<file path="src/rtl/fir_pkg.sv">
// Shared definitions for the time-multiplexed FIR: controller states,
// datapath width helpers and the output range / saturation helpers.
package fir_pkg;

  typedef enum logic [1:0] {
    IDLE  = 2'd0,
    MAC   = 2'd1,
    DRAIN = 2'd2,
    OUT   = 2'd3
  } fir_state_e;

  // Wide enough to hold any scaled accumulator handled by the helpers below.
  localparam int FIR_CALC_W = 64;

  // Exact accumulator width: full product plus growth for TAPS additions.
  function automatic int fir_acc_w(input int data_w, input int coef_w, input int taps);
    return data_w + coef_w + $clog2(taps);
  endfunction

  // True when s does not fit in a signed out_w-bit result.
  function automatic logic fir_ovf(input logic signed [FIR_CALC_W-1:0] s, input int out_w);
    logic signed [FIR_CALC_W-1:0] hi;
    logic signed [FIR_CALC_W-1:0] lo;
    hi = (64'sd1 <<< (out_w - 1)) - 64'sd1;
    lo = -hi - 64'sd1;
    return (s > hi) || (s < lo);
  endfunction

  // Clamp to the signed out_w-bit range when sat_en, otherwise pass through
  // so the caller's truncation gives wrap-around.
  function automatic logic signed [FIR_CALC_W-1:0] fir_limit(
    input logic signed [FIR_CALC_W-1:0] s, input int out_w, input logic sat_en);
    logic signed [FIR_CALC_W-1:0] hi;
    logic signed [FIR_CALC_W-1:0] lo;
    hi = (64'sd1 <<< (out_w - 1)) - 64'sd1;
    lo = -hi - 64'sd1;
    if (sat_en && (s > hi)) return hi;
    if (sat_en && (s < lo)) return lo;
    return s;
  endfunction

endpackage

</file>
<file path="src/rtl/fir_mac_datapath.sv">
// Multiply-accumulate datapath: product register, exact accumulator and
// output scaling. Build option FIR_SAT_EN selects clamping instead of
// wrap-around on the scaled result; ovf is the same in both builds.
module fir_mac
  import fir_pkg::*;
#(
  parameter int DATA_W = 16,
  parameter int COEF_W = 16,
  parameter int TAPS   = 64,
  parameter int OUT_W  = 16,
  parameter int SHIFT  = 15
) (
  input  logic                     clk,
  input  logic                     rstn,
  input  logic                     clr_i,
  input  logic                     prod_en_i,
  input  logic                     acc_en_i,
  input  logic signed [DATA_W-1:0] x_i,
  input  logic signed [COEF_W-1:0] c_i,
  output logic signed [OUT_W-1:0]  res_o,
  output logic                     ovf_o
);

  localparam int PROD_W = DATA_W + COEF_W;
  localparam int ACC_W  = fir_acc_w(DATA_W, COEF_W, TAPS);
`ifdef FIR_SAT_EN
  localparam logic SAT_EN = 1'b1;
`else
  localparam logic SAT_EN = 1'b0;
`endif

  logic signed [PROD_W-1:0]     prod_q, prod_d;
  logic signed [ACC_W-1:0]      acc_q, acc_d;
  logic signed [ACC_W-1:0]      scaled;
  logic signed [FIR_CALC_W-1:0] scaled_ext;

  // Next product / accumulator; the accumulator always adds the product
  // registered one cycle earlier.
  always_comb begin
    prod_d = prod_q;
    acc_d  = acc_q;
    if (clr_i) begin
      prod_d = '0;
      acc_d  = '0;
    end else begin
      if (prod_en_i) prod_d = PROD_W'(x_i) * PROD_W'(c_i);
      if (acc_en_i)  acc_d  = acc_q + ACC_W'(prod_q);
    end
  end

  // Product and accumulator registers.
  always_ff @(posedge clk or negedge rstn) begin
    if (!rstn) begin
      prod_q <= '0;
      acc_q  <= '0;
    end else begin
      prod_q <= prod_d;
      acc_q  <= acc_d;
    end
  end

  assign scaled     = acc_q >>> SHIFT;
  assign scaled_ext = FIR_CALC_W'(scaled);
  assign res_o      = OUT_W'(fir_limit(scaled_ext, OUT_W, SAT_EN));
  assign ovf_o      = fir_ovf(scaled_ext, OUT_W);

endmodule

</file>
<file path="src/rtl/fir_mac_param.sv">
// Parametrised time-multiplexed FIR: controller, circular delay line and
// coefficient memory around a single MAC datapath (fir_mac).
// Build option FIR_SAT_EN (see fir_mac) clamps dout on overflow.
module fir_mac_param
  import fir_pkg::*;
#(
  parameter int DATA_W = 16,
  parameter int COEF_W = 16,
  parameter int TAPS   = 64,
  parameter int OUT_W  = 16,
  parameter int SHIFT  = 15
) (
  input  logic                       clk,
  input  logic                       rstn,
  input  logic                       valid_in,
  output logic                       ready_in,
  input  logic signed [DATA_W-1:0]   data_in,
  input  logic                       coef_we,
  input  logic [$clog2(TAPS)-1:0]    coef_addr,
  input  logic signed [COEF_W-1:0]   coef_din,
  output logic                       valid_out,
  output logic signed [OUT_W-1:0]    dout,
  output logic                       ovf
);

  localparam int AW = $clog2(TAPS);
  localparam logic [AW-1:0] LAST = AW'(TAPS - 1);

  fir_state_e state_q, state_d;
  logic [AW-1:0] k_q, k_d;
  logic [AW-1:0] wp_q, wp_d;
  logic [AW-1:0] rd_idx;
  logic signed [DATA_W-1:0] dline_q [TAPS];
  logic signed [COEF_W-1:0] coef_q  [TAPS];
  logic                     valid_q;
  logic signed [OUT_W-1:0]  dout_q;
  logic                     ovf_q;
  logic accept, coef_wr, mac_clr, prod_en, acc_en, out_load;
  logic signed [OUT_W-1:0]  res;
  logic                     res_ovf;

  // Controller: OUT also accepts so a new sample can start on the edge
  // that raises valid_out, giving one sample every TAPS+2 cycles.
  always_comb begin
    state_d  = state_q;
    k_d      = k_q;
    wp_d     = wp_q;
    ready_in = 1'b0;
    accept   = 1'b0;
    coef_wr  = 1'b0;
    mac_clr  = 1'b0;
    prod_en  = 1'b0;
    acc_en   = 1'b0;
    out_load = 1'b0;
    case (state_q)
      IDLE: begin
        ready_in = 1'b1;
        coef_wr  = coef_we;
        accept   = valid_in;
      end
      MAC: begin
        prod_en = 1'b1;
        acc_en  = 1'b1;
        k_d     = k_q + AW'(1);
        if (k_q == LAST) begin
          k_d     = '0;
          state_d = DRAIN;
        end
      end
      DRAIN: begin
        acc_en  = 1'b1;
        wp_d    = (wp_q == LAST) ? '0 : wp_q + AW'(1);
        state_d = OUT;
      end
      OUT: begin
        ready_in = 1'b1;
        out_load = 1'b1;
        accept   = valid_in;
        state_d  = IDLE;
      end
      default: state_d = IDLE;
    endcase
    if (accept) begin
      mac_clr = 1'b1;
      k_d     = '0;
      state_d = MAC;
    end
  end

  // Controller registers.
  always_ff @(posedge clk or negedge rstn) begin
    if (!rstn) begin
      state_q <= IDLE;
      k_q     <= '0;
      wp_q    <= '0;
    end else begin
      state_q <= state_d;
      k_q     <= k_d;
      wp_q    <= wp_d;
    end
  end

  // Delay line and coefficient memory; the sample lands at wp on accept.
  always_ff @(posedge clk or negedge rstn) begin
    if (!rstn) begin
      for (int i = 0; i < TAPS; i++) begin
        dline_q[i] <= '0;
        coef_q[i]  <= '0;
      end
    end else begin
      if (accept)  dline_q[wp_q]    <= data_in;
      if (coef_wr) coef_q[coef_addr] <= coef_din;
    end
  end

  // x[n-k] lives at (wp-k) mod TAPS; the wrap branch handles non-power-of-2 TAPS.
  assign rd_idx = (wp_q >= k_q) ? (wp_q - k_q) : (wp_q + AW'(TAPS) - k_q);

  fir_mac #(
    .DATA_W (DATA_W),
    .COEF_W (COEF_W),
    .TAPS   (TAPS),
    .OUT_W  (OUT_W),
    .SHIFT  (SHIFT)
  ) u_mac (
    .clk       (clk),
    .rstn      (rstn),
    .clr_i     (mac_clr),
    .prod_en_i (prod_en),
    .acc_en_i  (acc_en),
    .x_i       (dline_q[rd_idx]),
    .c_i       (coef_q[k_q]),
    .res_o     (res),
    .ovf_o     (res_ovf)
  );

  // Output registers: dout/ovf hold between strobes.
  always_ff @(posedge clk or negedge rstn) begin
    if (!rstn) begin
      valid_q <= 1'b0;
      dout_q  <= '0;
      ovf_q   <= 1'b0;
    end else begin
      valid_q <= out_load;
      if (out_load) begin
        dout_q <= res;
        ovf_q  <= res_ovf;
      end
    end
  end

  assign valid_out = valid_q;
  assign dout      = dout_q;
  assign ovf       = ovf_q;

endmodule

</file>
<file path="config.mk">
export PLATFORM = asap7
export DESIGN_NAME = fir_mac_param
export DESIGN_NICKNAME = d
export VERILOG_FILES = /design/src/rtl/fir_pkg.sv /design/src/rtl/fir_mac_datapath.sv /design/src/rtl/fir_mac_param.sv
export SDC_FILE = /design/constraint.sdc
export NUM_CORES = 2
export LEC_CHECK = 0
export CORE_MARGIN = 1
export CORE_UTILIZATION = 59
export CORNER = BC
export CTS_BUF_LIST = BUFx16f_ASAP7_75t_R
export DETAILED_ROUTE_END_ITERATION = 10
export DONT_BUFFER_PORTS = 1
export GPL_TIMING_DRIVEN = 0
export PLACE_DENSITY = 0.88
export SETUP_SLACK_MARGIN = 5.0
export SLEW_MARGIN = 10
export SYNTH_ARGS = -nofsm -noshare
export SYNTH_HDL_FRONTEND = slang
export SYNTH_HIERARCHICAL = 1
export SYNTH_MINIMUM_KEEP_SIZE = 0
export SYNTH_SLANG_ARGS = --single-unit
</file>
<file path="constraint.sdc">
# times in ps, capacitances in fF
create_clock -name clk -period 1430 [get_ports clk]
set_input_delay 286 -clock clk [delete_from_list [all_inputs] [get_ports clk]]
set_output_delay 286 -clock clk [all_outputs]
set_load 0.5 [all_outputs]
</file>
Word-level counts from Yosys, hierarchy flattened
Cells that the tools add are included.
Cells by class
  add/sub/neg operators: 4
  $mul: 1
  magnitude comparators: 8
  eq/ne operators: 6
  mux-type cells: 30
  bitwise logic cells: 4
  reductions and logical operators: 11
Operators by type and width (number)
  1024-bit bitwise mux: 2
  16-bit binary-select mux with 6-bit select: 2
  16-bit demux with 6-bit select: 2
  16-bit two-way mux: 6
  38-bit two-way mux: 2
  32-bit two-way mux: 2
  38-bit by 32-bit adder with 38-bit output: 1
  16-bit by 16-bit multiplier with 32-bit output: 1
  7-bit >= comparator, second input constant: 4
  6-bit inverter with 7-bit output: 4
  6-bit two-way mux: 4
  23-bit by 16-bit greater-than comparator with 1-bit output, second input constant: 1
  23-bit by 16-bit less-than comparator with 1-bit output, second input constant: 1
  7-bit by 1-bit less-than comparator with 1-bit output, second input constant: 2
  6-bit by 1-bit adder with 6-bit output, second input constant: 2
  6-bit equality test, second input constant: 2
  1-bit two-way mux: 7
  2-bit case mux with 3 select lines: 1
  2-bit nonzero test: 3
  6-bit subtractor: 1
  2-bit equality test, second input constant: 2
  2-bit two-way mux: 2
  4-bit nonzero test: 1
  2-bit OR reduction: 2
  other kinds (6): 7
Storage, ports and cells
  register bits: 2150
  input port bits: 42
  output and inout bits: 19
  logic and storage cells: 200

Depth between registers and ports, before layout
  word-level depth: 8
  gate-level depth with buffers: 46
  mapped depth without buffers: 38

Cells and area by module
The synthesis kept the hierarchy.
By module, submodules not included
  fir_mac_param: instances 1, cells each 10447, area an instance 1558.442 µm², sequential area each 788.486 µm²
  fir_mac: instances 1, cells each 1825, area an instance 211.891 µm², sequential area each 26.536 µm²

Worst setup path before layout
Ideal clock, no wire load.
  kind: flip-flop to flip-flop
  from: register k_q[0]
  to: register u_mac.prod_q[31]
  setup time: 15.7 ps
  data arrival time: 1016.9 ps
  required time: 1414.3 ps
  setup slack: 397.4 ps
  cell stages (with the launch flop): 45
  buffers on the path: 9
  clock period less this slack: 1032.6 ps
  path through: DFFASRHQNx1 -> BUFx3 -> INVx1 -> BUFx2 -> BUFx2 -> BUFx2 -> AND2x2 -> FAx1 -> INVx1 -> BUFx2 -> BUFx2 -> BUFx2 -> AND3x1 -> OR5x1 -> AOI211x1 -> OR5x1 -> OA31x2 -> BUFx2 -> [9 not listed] -> MAJx2 -> INVx1 -> MAJx2 -> FAx1 -> INVx1 -> FAx1 -> MAJx2 -> MAJx2 -> OA21x2 -> OR3x1 -> AO21x1 -> AO221x1 -> OA21x2 -> AO211x2 -> AO21x1 -> AO32x1 -> XNOR2x1 -> OAI22x1
Between the ends
  word-level cells in the longest chain between the ends: 8
  elaborated cells on any way between the ends: 12
  classes of those cells: add/sub (1); mul (1); mux (8); bitwise (2)
Ends and longest elaborated chain
  from (decl): RTL line fir_mac_param.sv:30  | logic [AW-1:0] k_q, k_d;
  from (signal assigned): RTL line fir_mac_param.sv:98  | k_q <= k_d;
  6-bit subtractor: RTL line fir_mac_param.sv:117  | assign rd_idx = (wp_q >= k_q) ? (wp_q - k_q) : (wp_q + AW'(TAPS) - k_q);
  6-bit inverter with 7-bit output (implied by the code): RTL line fir_mac_param.sv:131  | .x_i (dline_q[rd_idx]),
  16-bit binary-select mux with 6-bit select: RTL line fir_mac_param.sv:131
  16-bit two-way mux (implied by the code) (2 in a row): RTL line fir_mac_param.sv:131
  16-bit by 16-bit multiplier with 32-bit output *: RTL line fir_mac_datapath.sv:46  | if (prod_en_i) prod_d = PROD_W'(x_i) * PROD_W'(c_i);
  32-bit two-way mux *: RTL line fir_mac_datapath.sv:46
  32-bit two-way mux *: RTL line fir_mac_datapath.sv:42  | if (clr_i) begin
  to (signal assigned): RTL line fir_mac_datapath.sv:57  | prod_q <= prod_d;
  to (decl): RTL line fir_mac_datapath.sv:32  | logic signed [PROD_W-1:0] prod_q, prod_d;
Mark *: on every way between the ends. The rest lies on a longest branch, timed or not. The select of a mux whose other input is x is not followed.
A chain may end at the register's enable or synchronous reset.

Final worst setup path
  from: register k_q[1]
  to: register u_mac.prod_q[31]
The elaborated chain is that of the path after synthesis.

==> flow_summary.json <==
{
  "outcome": "complete, but fails checks",
  "violations": "max-slew violations",
  "clk_latency_ps": 108,
  "end_kind": "flip-flop",
  "antennaDiodeCount": 0,
  "timing.hold.ws_ps": 43.97,
  "worst_slack_ps": 118.7,
  "synth_top_area_share_pct": 46.04,
  "die_h_um": 56.78,
  "synthArstFlopShare_pct": 100.0,
  "wl_per_cell_um": 3.572,
  "initial_core_util_pct": 59.34,
  "ctsHoldBuffers": 0,
  "finalSetupTns_ps": 0,
  "drtAntennaViolNets": 0,
  "hold_violations": 0,
  "htree_levels": 3,
  "max_stage_delay_ps": 121,
  "drtIter0Drc": 5090,
  "final_common_cell": "AO21x1",
  "ioPinCount": 61,
  "hold_path_depth": 1,
  "postCtsSetupBuffers": 0,
  "syn_avg_cell_area_um2": 0.1443,
  "grt-ovfl-total": 0,
  "fin_crit_ps": 1311,
  "rsz0062_at_grt": "false",
  "synthTopCellsByArea": "DFFASRHQNx1, AO21x1, NOR2x1",
  "post-place-ws_ps": 172.0,
  "drive_gt1_share_pct": 21.17,
  "cts_resized": 0,
  "synth_ff_type": "DFFASRHQNx1",
  "critPathSlowestCell": "FAx1",
  "crit_path_frequent_cell": "BUFx2",
  "grt_pass1_wl_um": 75760,
  "arrival_ps": 1386,
  "cp_max_fo": 10,
  "cts_tree": "done",
  "cts.clk_slew.worst_paths_ps": 15,
  "routed_wl_um": 54500,
  "core_um2": 2983,
  "area_growth_pct": 9.462,
  "max_slew_margin_pct": -33.84,
  "grt_max_degree": 223,
  "setup.worst_path.class": "reg -> reg",
  "ys_warn_count": 33,
  "reg2reg_depth": 42,
  "rows": 202,
  "layout.nets": 14843,
  "clk_path_buf_depth": 4,
  "cts_buffers": 112,
  "vias": 136817,
  "grt_usage_pct": 19.55,
  "critical_path_required_ps": 1505,
  "die_w_um": 56.78,
  "die_area_um2": 3224,
  "setup_viol": 0,
  "hp-class": "reg -> reg",
  "port_buffers": 0,
  "syn_area_um2": 1770,
  "worst_slew_pin_slew_ps": 428.3,
  "maxCapViolCount": 0,
  "synth_seq_cells": 2150,
  "yosysUniqueCellTypes": 55,
  "grt_pass1_vias": 115103,
  "layout_common_cells": "AO21x1, DFFASRHQNx1, TIEHIx1",
  "slew_violations": 222,
  "cp-start-kind": "flip-flop",
  "gp_congestion": 0.7659,
  "ys_seq_area_share_pct": 46.04,
  "vias_per_cell": 8.966,
  "drcViolationCount": 0,
  "yosysTopAreaCell": "DFFASRHQNx1",
  "fin_crit_sh_pct": 91.70,
  "cts_root_buf": "BUFx16f",
  "cts_sinks": 2150,
  "finalClockSkew_ps": 21.36,
  "fill_cells": 14232,
  "first_pass_iters": 6,
  "place.detailed.hpwl_um": 39160,
  "syn_inst": 12272,
  "max_freq_mhz": 762.6
}
[registers in the layout (all words and copies together), names as in the netlist]
| register | flops |
|---|---|
| coef_q | 1024 |
| dline_q | 1024 |
| dout | 16 |
| k_q | 6 |
| ovf | 1 |
| state_q | 2 |
| u_mac/acc_q | 38 |
| u_mac/prod_q | 32 |
| valid_out | 1 |
| wp_q | 6 |
[logic make-up after synthesis]
family	count (synthesis)	synth area share [%]
AO/OA/AOI/OAI	3437	19.61
XOR/XNOR	212	1.929
adder cells (fa/ha/maj)	307	3.260
buffers and inverters	1700	6.618
flip-flops	2150	46.04
other	2	0.004941
AND/OR/NAND/NOR	4464	22.54
[cell type report]
| class | instances | area, um^2 | share of cell area (%) |
|---|---|---|---|
| Multi-Input combinational cell | 8420 | 838.1 | 43.25 |
| Sequential cell | 2150 | 815.0 | 42.06 |
| Buffer | 1225 | 96.21 | 4.965 |
| Tie cell | 2150 | 94.04 | 4.853 |
| Clock buffer | 115 | 36.89 | 1.904 |
| Inverter | 475 | 20.95 | 1.081 |
| Tap cell | 608 | 17.73 | 0.9149 |
| Timing Repair Buffer | 28 | 12.01 | 0.6200 |
| Clock inverter | 88 | 6.926 | 0.3574 |
[synthesized netlist by cell type, types with 32 or more instances]
library cell     n
OA21x2         116
XNOR2x2        111
AO21x1        2384
OR4x1           71
XOR2x2          91
OR2x2           76
BUFx2         1055
NOR2x1        2134
OA31x2          32
AND2x4          58
AOI211x1        39
BUFx6f          44
OAI21x1         35
AO21x2         166
MAJx2           68
AOI21x1         71
AND2x2         720
DFFASRHQNx1   2150
BUFx3          102
FAx1           239
INVx1          468
OR5x1           84
OA211x2        173
AO221x1        242
AOI22x1         52
AND3x1         803
OAI22x1         64
AND4x1          32
OR3x1          333
NAND2x1        132
[metal layers]
layer,wire length [um],track usage (%)
M4,13430,11.77
M3,24990,37.70
M2,12510,41.18
M6,322,0.07044
M7,83,0.1775
M5,3173,6.587
[worst max-delay path: cells and delay by family, from the launching register on]
family	cells	cell delay [ps]
buf+inv	13	387
compound gates	11	223
simple gates	6	137
xor+xnor	2	53
fa+ha+maj	10	414
flops	1	39
[path summary, 6_finish.rpt]
check	endpoint	start	slack [ps]
max	u_mac/prod_q[31]	k_q[1]	119
min	u_mac/prod_q[1]	u_mac/prod_q[1]	44
max reg2reg	u_mac/prod_q[31]	k_q[1]	119
min reg2reg	u_mac/prod_q[1]	u_mac/prod_q[1]	44
max in group asynchronous	coef_q[1018]	rstn	466
min in group asynchronous	dline_q[794]	rstn	209
[through the flow]
step | utilization, % | cell area [um^2] | cells
4_1_cts | 64.76 | 1932 | 15245
2_1_floorplan | - | 1864 | 14420
3_5_place_dp | 63.29 | 1888 | 15042
6_report | 64.95 | 1938 | 15259
3_3_place_gp | 63.08 | 1882 | 15028
5_1_grt | 64.95 | 1938 | 15259
Power is not shown: default switching activity piles up to over one toggle a cycle in this logic, so the estimate is an artifact.
